**src/rtl/alu_pkg.sv**
```systemverilog
// Shared constants for the sequential ALU: mode encodings, flag bit positions and FSM states.
package alu_pkg;
   localparam int MODE_BITS = 4;

   localparam logic [3:0] MODE_ADD = 4'd0;
   localparam logic [3:0] MODE_SUB = 4'd1;
   localparam logic [3:0] MODE_AND = 4'd2;
   localparam logic [3:0] MODE_OR  = 4'd3;
   localparam logic [3:0] MODE_XOR = 4'd4;
   localparam logic [3:0] MODE_NOT = 4'd5;
   localparam logic [3:0] MODE_SHL = 4'd6;
   localparam logic [3:0] MODE_SHR = 4'd7;
   localparam logic [3:0] MODE_ROL = 4'd8;
   localparam logic [3:0] MODE_ROR = 4'd9;
   localparam logic [3:0] MODE_INC = 4'd10;
   localparam logic [3:0] MODE_DEC = 4'd11;
   localparam logic [3:0] MODE_ADC = 4'd12;
   localparam logic [3:0] MODE_SBB = 4'd13;
   localparam logic [3:0] MODE_MUL = 4'd14;
   localparam logic [3:0] MODE_CMP = 4'd15;

   localparam int FLAG_Z = 3;
   localparam int FLAG_C = 2;
   localparam int FLAG_S = 1;
   localparam int FLAG_O = 0;

   typedef enum logic [0:0] {
      ST_IDLE     = 1'b0,
      ST_MUL_BUSY = 1'b1
   } state_e;

   function automatic logic [3:0] pack_flags(input logic z, input logic c, input logic s, input logic o);
      logic [3:0] f;
      f         = 4'b0000;
      f[FLAG_Z] = z;
      f[FLAG_C] = c;
      f[FLAG_S] = s;
      f[FLAG_O] = o;
      return f;
   endfunction
endpackage

```
**src/rtl/alu_mul_iter.sv**
```systemverilog
// Iterative shift-add unsigned multiplier: one partial product per cycle, WIDTH cycles after start.
// done_o is combinational in the last iteration cycle; product_o then carries the final product.
module alu_mul_iter #(
   parameter int WIDTH = 8
) (
   input  logic               clock,
   input  logic               reset_n,
   input  logic               start_i,
   input  logic [WIDTH-1:0]   a_i,
   input  logic [WIDTH-1:0]   b_i,
   output logic               done_o,
   output logic [2*WIDTH-1:0] product_o
);
   localparam int CNT_W = $clog2(WIDTH + 1);

   logic [2*WIDTH-1:0] mcand_q;
   logic [2*WIDTH-1:0] acc_q;
   logic [2*WIDTH-1:0] acc_d;
   logic [WIDTH-1:0]   mplier_q;
   logic [CNT_W-1:0]   cnt_q;

   assign acc_d     = mplier_q[0] ? (acc_q + mcand_q) : acc_q;
   // Exposing acc_d lets the caller register the result on the final iteration edge.
   assign product_o = acc_d;
   assign done_o    = (cnt_q == CNT_W'(1));

   always_ff @(posedge clock or negedge reset_n) begin
      if (!reset_n) begin
         mcand_q  <= '0;
         acc_q    <= '0;
         mplier_q <= '0;
         cnt_q    <= '0;
      end else if (start_i) begin
         mcand_q  <= {{WIDTH{1'b0}}, a_i};
         mplier_q <= b_i;
         acc_q    <= '0;
         cnt_q    <= CNT_W'(WIDTH);
      end else if (cnt_q != '0) begin
         acc_q    <= acc_d;
         mcand_q  <= mcand_q << 1;
         mplier_q <= mplier_q >> 1;
         cnt_q    <= cnt_q - CNT_W'(1);
      end
   end
endmodule

```
**src/rtl/alu_seq.sv**
```systemverilog
// Registered 16-mode ALU: single-cycle ops land on the accept edge, MUL takes WIDTH cycles.
// in_ready is low only while a multiply is in flight; inputs are ignored during that time.
module alu_seq
   import alu_pkg::*;
#(
   parameter int WIDTH  = 8,
   parameter int MODE_W = 4
) (
   input  logic              clock,
   input  logic              reset_n,
   input  logic              in_valid,
   output logic              in_ready,
   input  logic [WIDTH-1:0]  Operand1,
   input  logic [WIDTH-1:0]  Operand2,
   input  logic [MODE_W-1:0] Mode,
   input  logic              flags_clear,
   output logic [WIDTH-1:0]  Out,
   output logic              out_valid,
   output logic [3:0]        Flags
);
   localparam int MSB = WIDTH - 1;
   localparam logic [WIDTH:0] ONE_X = {{WIDTH{1'b0}}, 1'b1};

   state_e             state_q, state_d;
   logic [WIDTH-1:0]   out_q, out_d;
   logic [3:0]         flags_q, flags_d;
   logic               out_valid_q, out_valid_d;

   logic               accept;
   logic               mul_start;
   logic               mul_done;
   logic [2*WIDTH-1:0] mul_product;
   logic [WIDTH-1:0]   mul_lo;
   logic               mul_hi_nz;
   logic [3:0]         mul_flags;

   logic [WIDTH:0]     ext_a, ext_b, wide;
   logic               cin;
   logic [WIDTH-1:0]   alu_res;
   logic               alu_c, alu_o;
   logic [3:0]         alu_flags;

   assign in_ready  = (state_q == ST_IDLE);
   assign accept    = in_valid && in_ready;
   assign mul_start = accept && (Mode == MODE_MUL);

   assign ext_a = {1'b0, Operand1};
   assign ext_b = {1'b0, Operand2};
   assign cin   = flags_q[FLAG_C];

   // Carry/borrow falls out of bit WIDTH of the extended sum or difference.
   always_comb begin
      wide    = '0;
      alu_res = '0;
      alu_c   = 1'b0;
      alu_o   = 1'b0;
      case (Mode)
         MODE_ADD, MODE_ADC: begin
            wide    = ext_a + ext_b + {{WIDTH{1'b0}}, (Mode == MODE_ADC) & cin};
            alu_res = wide[MSB:0];
            alu_c   = wide[WIDTH];
            alu_o   = (Operand1[MSB] == Operand2[MSB]) && (alu_res[MSB] != Operand1[MSB]);
         end
         MODE_SUB, MODE_SBB, MODE_CMP: begin
            wide    = ext_a - ext_b - {{WIDTH{1'b0}}, (Mode == MODE_SBB) & cin};
            alu_res = wide[MSB:0];
            alu_c   = wide[WIDTH];
            alu_o   = (Operand1[MSB] != Operand2[MSB]) && (alu_res[MSB] != Operand1[MSB]);
         end
         MODE_INC: begin
            wide    = ext_a + ONE_X;
            alu_res = wide[MSB:0];
            alu_c   = wide[WIDTH];
            alu_o   = !Operand1[MSB] && alu_res[MSB];
         end
         MODE_DEC: begin
            wide    = ext_a - ONE_X;
            alu_res = wide[MSB:0];
            alu_c   = wide[WIDTH];
            alu_o   = Operand1[MSB] && !alu_res[MSB];
         end
         MODE_AND: alu_res = Operand1 & Operand2;
         MODE_OR:  alu_res = Operand1 | Operand2;
         MODE_XOR: alu_res = Operand1 ^ Operand2;
         MODE_NOT: alu_res = ~Operand1;
         MODE_SHL: begin
            alu_res = {Operand1[MSB-1:0], 1'b0};
            alu_c   = Operand1[MSB];
         end
         MODE_SHR: begin
            alu_res = {1'b0, Operand1[MSB:1]};
            alu_c   = Operand1[0];
         end
         MODE_ROL: begin
            alu_res = {Operand1[MSB-1:0], Operand1[MSB]};
            alu_c   = Operand1[MSB];
         end
         MODE_ROR: begin
            alu_res = {Operand1[0], Operand1[MSB:1]};
            alu_c   = Operand1[0];
         end
         default: ;
      endcase
   end

   assign alu_flags = pack_flags(alu_res == '0, alu_c, alu_res[MSB], alu_o);
   assign mul_lo    = mul_product[MSB:0];
   assign mul_hi_nz = |mul_product[2*WIDTH-1:WIDTH];
   assign mul_flags = pack_flags(mul_lo == '0, mul_hi_nz, mul_lo[MSB], mul_hi_nz);

   alu_mul_iter #(.WIDTH(WIDTH)) u_mul (
      .clock     (clock),
      .reset_n   (reset_n),
      .start_i   (mul_start),
      .a_i       (Operand1),
      .b_i       (Operand2),
      .done_o    (mul_done),
      .product_o (mul_product)
   );

   // A result write takes priority over flags_clear on the same edge.
   always_comb begin
      state_d     = state_q;
      out_d       = out_q;
      flags_d     = flags_clear ? 4'b0000 : flags_q;
      out_valid_d = 1'b0;
      case (state_q)
         ST_IDLE: begin
            if (accept) begin
               if (Mode == MODE_MUL) begin
                  state_d = ST_MUL_BUSY;
               end else begin
                  if (Mode != MODE_CMP) out_d = alu_res;
                  flags_d     = alu_flags;
                  out_valid_d = 1'b1;
               end
            end
         end
         ST_MUL_BUSY: begin
            if (mul_done) begin
               out_d       = mul_lo;
               flags_d     = mul_flags;
               out_valid_d = 1'b1;
               state_d     = ST_IDLE;
            end
         end
         default: state_d = ST_IDLE;
      endcase
   end

   always_ff @(posedge clock or negedge reset_n) begin
      if (!reset_n) begin
         state_q     <= ST_IDLE;
         out_q       <= '0;
         flags_q     <= 4'b0000;
         out_valid_q <= 1'b0;
      end else begin
         state_q     <= state_d;
         out_q       <= out_d;
         flags_q     <= flags_d;
         out_valid_q <= out_valid_d;
      end
   end

   assign Out       = out_q;
   assign Flags     = flags_q;
   assign out_valid = out_valid_q;
endmodule
```
**config.mk**
```make
export PLATFORM = ihp-sg13g2
export DESIGN_NAME = alu_seq
export DESIGN_NICKNAME = d
export VERILOG_FILES = /design/src/rtl/alu_pkg.sv /design/src/rtl/alu_mul_iter.sv /design/src/rtl/alu_seq.sv
export SDC_FILE = /design/constraint.sdc
export NUM_CORES = 1
export LEC_CHECK = 0
export BUFFER_PORTS_ARGS = -buffer_cell sg13g2_buf_2
export CORE_UTILIZATION = 42
export CTS_BUF_LIST = sg13g2_buf_16
export CTS_CLUSTER_DIAMETER = 60
export DETAILED_ROUTE_END_ITERATION = 7
export MAX_ROUTING_LAYER = Metal4
export SYNTH_ARGS = -nofsm -noshare
export SYNTH_HDL_FRONTEND = slang
export SYNTH_SLANG_ARGS = --single-unit
```
**constraint.sdc**
```tcl
create_clock -name clock -period 2.27 [get_ports clock]
set_clock_uncertainty 0.1 [all_clocks]
set_input_delay 0.227 -clock clock [delete_from_list [all_inputs] [get_ports clock]]
set_output_delay 0.227 -clock clock [all_outputs]
set_load 0.03 [all_outputs]
```
==> impl_metrics.toml, run 1 <==
[outcome]
outcome = "finished with violations"
violations = "fanout limit"

[synth]
syn_area_um2 = 10300
synth_top_area_cell = "dfrbpq_1"
yosysWarnings = 1
synthDistinctLibCells = 33
synthTopCellsByCount = "nand2_1 (109), nor2_1 (109), buf_1 (76), a21oi_1 (71), o21ai_1 (66)"
syn_inst = 846
synth_area_leaders = "dfrbpq_1 (28%), nand2_1 (7.7%), nor2_1 (7.7%)"
ys.flop_type = "dfrbpq_1"
postSynthAreaPerCell_um2 = 12.2
yosysTopAreaCellShare = 0.276
ys_ff_latch = 58
syn_nets = 870
ys_seq_area_frac = 0.276

[setup_path]
crit_chain = "a21oi_2, a221oi_1, buf_2, a221oi_1, buf_2, nand2_2, a221oi_1, mux2_1, xnor2_1, nand4_1, nor4_2, o21ai_1"
crit_path_start_kind = "flop"
crit_top_cell = "a221oi_1"
crit_start = "u_mul.acc_q[1]"
worstPathRequired_ps = 2260
critPathCaptureType = "flop"
arrival_ps = 2120
timing.rr.start = "u_mul.acc_q[1]"
timing_worst_setup_path_type = "reg -> reg"
max_stage_delay_ps = 240
path_buf_inv = 2
cp_slowest_cell = "nor4_2"
critPathMaxFanout = 6
crit_family = "compound AO/OA/AOI/OAI gates"

[power_and_ir_drop]
power_frac_clock = 0.266
p_total_mw = 5.65
seqPwrFrac = 0.389
powerDensity_nw_per_um2 = 490
p_comb_frac = 0.345
irDropWorstVdd_mv = 8.39
power.switching_mw = 1.84
swShare = 0.326
power_leakage_nw = 843
power.internal_mw = 3.81

[timing]
setup_tns_ps = 0
maxSlewHeadroom = 0.801
drv_fanout = 1
fin_crit_ps = 2130
finalHoldViolations = 0
fmax_ghz = 0.470
finalSetupViolCount = 0
timing.final.crit_share = 0.938
tightest_slew_ps = 500
drv_slew = 0

[final_layout]
multi_input_area_um2 = 6610
antenna_cells = 0
finalCoreUtilization = 0.477
fin_nets = 937
instances_no_fill = 917
n_fill_cell = 1496
seq_area_um2 = 2850
area_growth_pct = 12.0
drive_above_1_share = 0.0894

[grt]
grt_use_metal3 = 0.145
gr-usage-metal2 = 0.206
first_global_vias = 6003
gr-usage-metal4 = 0.00110
grt_pass1_wl_mm = 37.3
overflow = 0
antenna_found_initial = 0
grt_max_degree = 17
track_usage = 0.120
grt.busiest_layer = "Metal2"

[detailed_routing]
vias = 5938
wl_per_cell_um = 25.4
routed_wl_mm = 23.3
drt-initial-drc-count = 348
dr_wl_metal3_mm = 11.0
viasPerCell = 6.48
metal2_length_mm = 11.7
ant_nets = 0
metal4WireLength_um = 568
drtPass1Iterations = 4
drc = 0

[placed_design]
post-place-cells = 880
numPortBuffers = 37
hpwl_mm = 18.0
gp_congestion = 0.634

[floorplan]
taps = 0
die_area_um2 = 36700
die_y_um = 192
core_um2 = 24200
placementRows = 41
num_io_pins = 38
chipWidth_um = 192
initial_core_util = 0.426

[cts]
clockBufferDepth = 2
cts_buffers = 17
clkTransAtPathRegs_ps = 20
root_buffer = "buf_16"
cts.sinks = 58
tritoncts = "built"
htreeDepth = 4
cts_hold_buf = 0
clk_latency_ps = 220

[min_path]
hp-class = "in -> async"

[run]
drv_cap = 0
cells by family (layout without fill, tap and decap cells):
kind of cell           count (synthesis)  after routing  synth area share
buffers and inverters                124            195            0.0868
AO/OA/AOI/OAI                        202            202             0.202
flip-flops                            58             58             0.276
AND/OR/NAND/NOR                      379            379             0.311
XOR/XNOR                              62             62            0.0874
multiplexers                          21             21            0.0370
layout by cell type, fill, tap and decap left out, types with 20 or more instances in the layout:
| cell | instances |
|---|---|
| nand2_1 | 109 |
| a22oi_1 | 23 |
| nor3_1 | 20 |
| a21oi_1 | 70 |
| a221oi_1 | 26 |
| mux2_1 | 21 |
| dfrbpq_1 | 54 |
| buf_2 | 48 |
| xnor2_1 | 43 |
| and2_1 | 24 |
| nand3_1 | 20 |
| o21ai_1 | 66 |
| nor2_1 | 106 |
| inv_1 | 41 |
| buf_1 | 89 |
per-layer routing:
metal,share of wire,up-vias
Metal5,0,-
Metal4,0.024,0
Metal3,0.47,121
Metal2,0.50,2755
Metal1,-,3062
cell type report:
type | instances | area share
clock buffer | 17 | 0.0669
clock inverter | 6 | 0.00283
inverter | 35 | 0.0165
multi-input combinational | 664 | 0.573
sequential | 58 | 0.247
timing repair buffer | 137 | 0.0938
power groups by stage:
stage	registers, mW	logic [mW]	clock network (mW)
global route	2.24	2.16	1.56
finish	2.20	1.95	1.50
global placement	2.20	1.87	0
detailed placement	2.20	1.87	0
floorplan	2.09	1.49	0
CTS	2.19	1.88	1.51
what timing repair did:
action | 4_1_cts | 5_1_grt
endpoints found under the setup margin | 0 | 7
gates resized for setup | 0 | 16
setup buffers | 0 | 14
worst paths after layout:
path | endpoint | slack, ps | depth (start not counted)
min reg2reg | Out[7] | 180 | 2
max | Flags[0] | 140 | 12
max in group asynchronous | u_mul.mcand_q[9] | 1330 | 3
min in group clock | u_mul.mplier_q[5] | 150 | 3
max reg2reg | Flags[0] | 140 | 12
min | u_mul.mplier_q[2] | 140 | 1
stage by stage:
| step | hold WS (ps) | area, µm² | worst slack (ps) |
|---|---|---|---|
| 2_1_floorplan | 172 | 10300 | 360 |
| 3_3_place_gp | 182 | 10600 | 100 |
| 3_5_place_dp | 181 | 10600 | 52.7 |
| 4_1_cts | 132 | 11400 | 40.5 |
| 5_1_grt | 128 | 11500 | -14.7 |
| 6_report | 144 | 11500 | 142 |
registers in the layout, indices dropped and copies added (netlist names):
register        flops
u_mul.mcand_q      16
state_q             1
u_mul.acc_q        16
u_mul.cnt_q         4
out_valid           1
Out                 8
Flags               4
u_mul.mplier_q      8
No activity file was read; power rests on OpenSTA's default activity.
==> inputs of run 2 (changes only) <==
CELL_PAD_IN_SITES_DETAIL_PLACEMENT = 1   (was unset)
CELL_PAD_IN_SITES_GLOBAL_PLACEMENT = 2   (was unset)
CORE_UTILIZATION = 39   (was 42)
PLACE_DENSITY_LB_ADDON = 0.1   (was unset)
==> run 2 against run 1 <==
Sequential share of layout area fell by 0.11 points. The run still ends with fanout limit unresolved. Die area up 6.3%. Clock power about the same. Hold slack worse by 18 ps.
==> impl_metrics.toml, run 2 (synthesis gave the netlist of run 1 again) <==
[cts]
clk_latency_ps = 220
clockBufferDepth = 2
tritoncts = "built"
cts_buffers = 17
clkTransAtPathRegs_ps = 20
cts.sinks = 58
htreeDepth = 4
root_buffer = "buf_16"

[power_and_ir_drop]
powerDensity_nw_per_um2 = 491
irDropWorstVdd_mv = 10.2
power_leakage_nw = 844
p_total_mw = 5.70

[detailed_routing]
viasPerCell = 6.73
drt-initial-drc-count = 381
drc = 0
wl_per_cell_um = 30.2
ant_nets = 0
routed_wl_mm = 28.0
drtPass1Iterations = 5
vias = 6236

[placed_design]
hpwl_mm = 22.6
post-place-cells = 886
place_area_um2 = 10600
numPortBuffers = 37
gp_congestion = 0.619

[timing]
drv_fanout = 1
grt_setup_unrepaired = "true"
fin_crit_ps = 2210
maxSlewHeadroom = 0.852
finalHoldWorstSlack_ps = 126
fmax_ghz = 0.452
timing.final.crit_share = 0.974
tightest_slew_ps = 371
finalSetupViolCount = 0
drv_slew = 0
finalHoldViolations = 0

[final_layout]
antenna_cells = 0
seq_area_um2 = 2860
multi_input_area_um2 = 6620
stdcell_area_um2 = 11600
finalCoreUtilization = 0.451
area_growth_pct = 12.8
drive_above_1_share = 0.0918
fin_nets = 946
largestRegisters = "u_mul.acc_q: 16 flops, u_mul.mcand_q: 16 flops"
instances_no_fill = 926
n_fill_cell = 1938
layout_commonest_cell = "nand2_1"
final_cell_mix = "nand2_1 (109), nor2_1 (106), buf_1 (100), a21oi_1 (70), o21ai_1 (66)"

[floorplan]
taps = 0
die_area_um2 = 39000
initial_core_util = 0.400
die_y_um = 198
chipWidth_um = 198
core_um2 = 25800
placementRows = 42
num_io_pins = 38

[grt]
grt_max_degree = 17
overflow = 0
track_usage = 0.134
antenna_found_initial = 0
first_global_vias = 6214
grt_pass1_wl_mm = 43.8

[setup_path]
arrival_ps = 2200
worstPathRequired_ps = 2260
critPathMaxFanout = 5
critPathCaptureType = "flop"
crit_path_start_kind = "flop"
timing_worst_setup_path_type = "reg -> reg"

[min_path]
hp-class = "in -> async"

[run]
drv_cap = 0

[outcome]
violations = "fanout limit"
outcome = "finished with violations"
==> run 2: layout make-up <==
class / count / area share
Multi-Input combinational cell: 664 / 0.570
Sequential cell: 58 / 0.246
Timing Repair Buffer: 146 / 0.0989
Clock buffer: 17 / 0.0664
Inverter: 35 / 0.0164
Clock inverter: 6 / 0.00281
==> run 2: worst paths after layout <==
path	start	end	slack (ps)	cells past startpoint
max reg2reg	u_mul.acc_q[0]	Flags[2]	60	11
min	reset_n	u_mul.mcand_q[5]	130	1
max	u_mul.acc_q[0]	Flags[2]	60	11
max in group asynchronous	reset_n	Out[7]	1380	3
min in group clock	Operand1[0]	u_mul.mcand_q[0]	160	3
min reg2reg	Out[7]	Out[7]	190	2
==> run 2: what timing repair did <==
action                     in CTS  in global routing
hold endpoints to repair        0                  0
resized for setup               0                 18
hold buffers                    0                  0
setup buffers                   0                 17
setup endpoints to repair       0                  8
==> run 2: report_power, final <==
group | switching, mW | total (mW) | internal, mW
Sequential | 0.284 | 2.20 | 1.92
Clock | 0.404 | 1.49 | 1.08
Combinational | 1.21 | 2.01 | 0.803
Total | 1.90 | 5.70 | 3.81
==> run 2: per-layer routing <==
metal / global-route usage / wire, µm / vias up / share of wire
Metal1: - / - / 3080 / -
Metal2: 0.272 / 16100 / 2984 / 0.58
Metal3: 0.128 / 10600 / 172 / 0.38
Metal4: 0.00329 / 1280 / 0 / 0.046
Metal5: - / 0 / - / 0
==> run 2: per-stage QoR <==
stage / worst slack [ps] / TNS (ps)
2_1_floorplan: 360 / 0
3_3_place_gp: 71.7 / 0
3_5_place_dp: -4.29 / -6.97
4_1_cts: 38.6 / 0
5_1_grt: -70.3 / -121
6_report: 58.8 / 0
==> run 2: worst max-delay path, stage by stage, from the launching register on <==
cell and delay [ps]:
dfrbpq_2 210, nand3_1 130, a221oi_1 240, buf_1 140
nand2_1 60, a221oi_1 240, or2_1 130, nand4_1 120
nor4_2 180, nand4_1 210, nor4_2 230, o21ai_1 100
==> inputs of run 3 (changes only) <==
CORE_ASPECT_RATIO = 1.4   (was unset)
==> run 3 against run 2 <==
The run still ends with fanout limit unresolved. Final cell count increased by 2.1%. Critical path depth increased by 5. Routed wire length increased by 2.3%. Register-to-register slack about the same. Cell area increased by 0.97%. Die area increased by 0.41%. Via count increased by 2.8%. Hold slack improved by 13 ps. Clock power about the same. Largest power group unchanged.
==> impl_metrics.toml, run 3 (synthesis gave the netlist of run 1 again) <==
[grt]
antenna_found_initial = 0
grt_pass1_wl_mm = 43.1
first_global_vias = 6187
track_usage = 0.134
overflow = 0
grt_max_degree = 17

[floorplan]
die_area_um2 = 39200
placementRows = 50
die_y_um = 227
core_um2 = 25900
chipWidth_um = 172
taps = 0
num_io_pins = 38
initial_core_util = 0.398

[timing]
worst_slack_ps = 71.0
timing.final.crit_share = 0.969
maxSlewHeadroom = 0.832
fin_crit_ps = 2200
grt_setup_unrepaired = "true"
fmax_ghz = 0.455
tightest_slew_ps = 422
drv_fanout = 1
finalSetupViolCount = 0
drv_slew = 0
finalHoldViolations = 0

[setup_path]
critPathCaptureType = "flop"
crit_path_start_kind = "flop"
arrival_ps = 2200
critPathMaxFanout = 3
timing_worst_setup_path_type = "reg -> reg"
cp_slowest_cell = "a221oi_1"
worstPathRequired_ps = 2270
crit_chain = "and3_2, nand4_1, a221oi_1, buf_1, o21ai_1, buf_1, buf_1, buf_1, buf_1, a21oi_1, o21ai_1, nand4_1, buf_2, buf_1, mux2_1, mux2_1"
max_stage_delay_ps = 240
crit_top_cell = "buf_1"

[final_layout]
layout_commonest_cell = "buf_1"
final_cell_mix = "buf_1 (114), nand2_1 (109), nor2_1 (108), a21oi_1 (71), o21ai_1 (66)"
largestRegisters = "u_mul.acc_q: 16 flops, u_mul.mcand_q: 16 flops"
n_fill_cell = 1967
stdcell_area_um2 = 11700
antenna_cells = 0
fin_nets = 965
drive_above_1_share = 0.0889
seq_area_um2 = 2850
area_growth_pct = 13.8
multi_input_area_um2 = 6590

[power_and_ir_drop]
power_leakage_nw = 838
powerDensity_nw_per_um2 = 489
irDropWorstVdd_mv = 18.0
p_total_mw = 5.74

[cts]
clkTransAtPathRegs_ps = 20
root_buffer = "buf_16"
cts_buffers = 17
clk_latency_ps = 210
tritoncts = "built"
clockBufferDepth = 2
htreeDepth = 4
cts.sinks = 58

[placed_design]
numPortBuffers = 37
post-place-ws_ps = -140
gp_congestion = 0.595
place_area_um2 = 10700
hpwl_mm = 22.9

[run]
drv_cap = 0

[detailed_routing]
drtPass1Iterations = 4
wl_per_cell_um = 30.3
vias = 6412
drc = 0
ant_nets = 0
routed_wl_mm = 28.6
viasPerCell = 6.79
drt-initial-drc-count = 445

[min_path]
hp-class = "in -> reg"

[outcome]
outcome = "finished with violations"
violations = "fanout limit"
run 3: cell types whose count changed in the layout (fill, tap and decap cells not counted), moves of 2 or more:
cell,delta
dfrbpq_1,+2
buf_1,+14
nor2_2,-2
buf_2,+6
nor2_1,+2
dfrbpq_2,-2
run 3: worst max-delay path: cells and delay by family, from the launching register on:
kind	cells	cell delay (ps)
buffers and inverters	7	580
AOI/OAI and AO/OA	4	560
and+or+nand+nor	3	470
DFF	1	190
muxes	2	180
run 3: where the power goes:
group	internal (mW)	switching, mW
registers	1.92	0.287
clock network	1.09	0.412
logic	0.813	1.22
total	3.82	1.92
run 3: what timing repair did:
action	CTS	global route
endpoints found under the setup margin	4	7
hold buffers	0	0
setup buffers	4	23
endpoints found under the hold margin	0	0
resized for setup	5	8
pin swaps	8	21
cloned	0	0
run 3: final timing paths:
check                             from                 to  slack (ps)  depth (start not counted)
setup / recovery              Flags[2]             Out[4]          70                         16
hold / removal             Operand2[5]  u_mul.mplier_q[5]         140                          3
setup reg to reg              Flags[2]             Out[4]          70                         16
hold reg to reg                 Out[7]             Out[7]         190                          2
max in group asynchronous      reset_n    u_mul.acc_q[10]        1270                          4
min in group asynchronous      reset_n   u_mul.mcand_q[7]         170                          1
run 3: final cells by class:
| type | instances | area share |
|---|---|---|
| repair buffers | 165 | 0.110 |
| multi-input cells | 664 | 0.562 |
| clock buffers | 17 | 0.0658 |
| inverters | 35 | 0.0162 |
| clock inverters | 6 | 0.00279 |
| flip-flops and latches | 58 | 0.243 |
run 3: per-layer routing:
metal | wire, µm | GRT usage
Metal2 | 17000 | 0.284
Metal3 | 9620 | 0.117
Metal4 | 1940 | 0.00690
Metal5 | 0 | -
run 3: per-stage QoR:
step                hold slack, ps  setup TNS [ps]  instances   util
floorplan                      172               0        846      -
global placement               179            -218        896  0.413
detailed placement             182            -334        896  0.413
CTS                            116           -8.47        923  0.447
global route                   142            -241        945  0.454
finish                         139               0        945  0.454
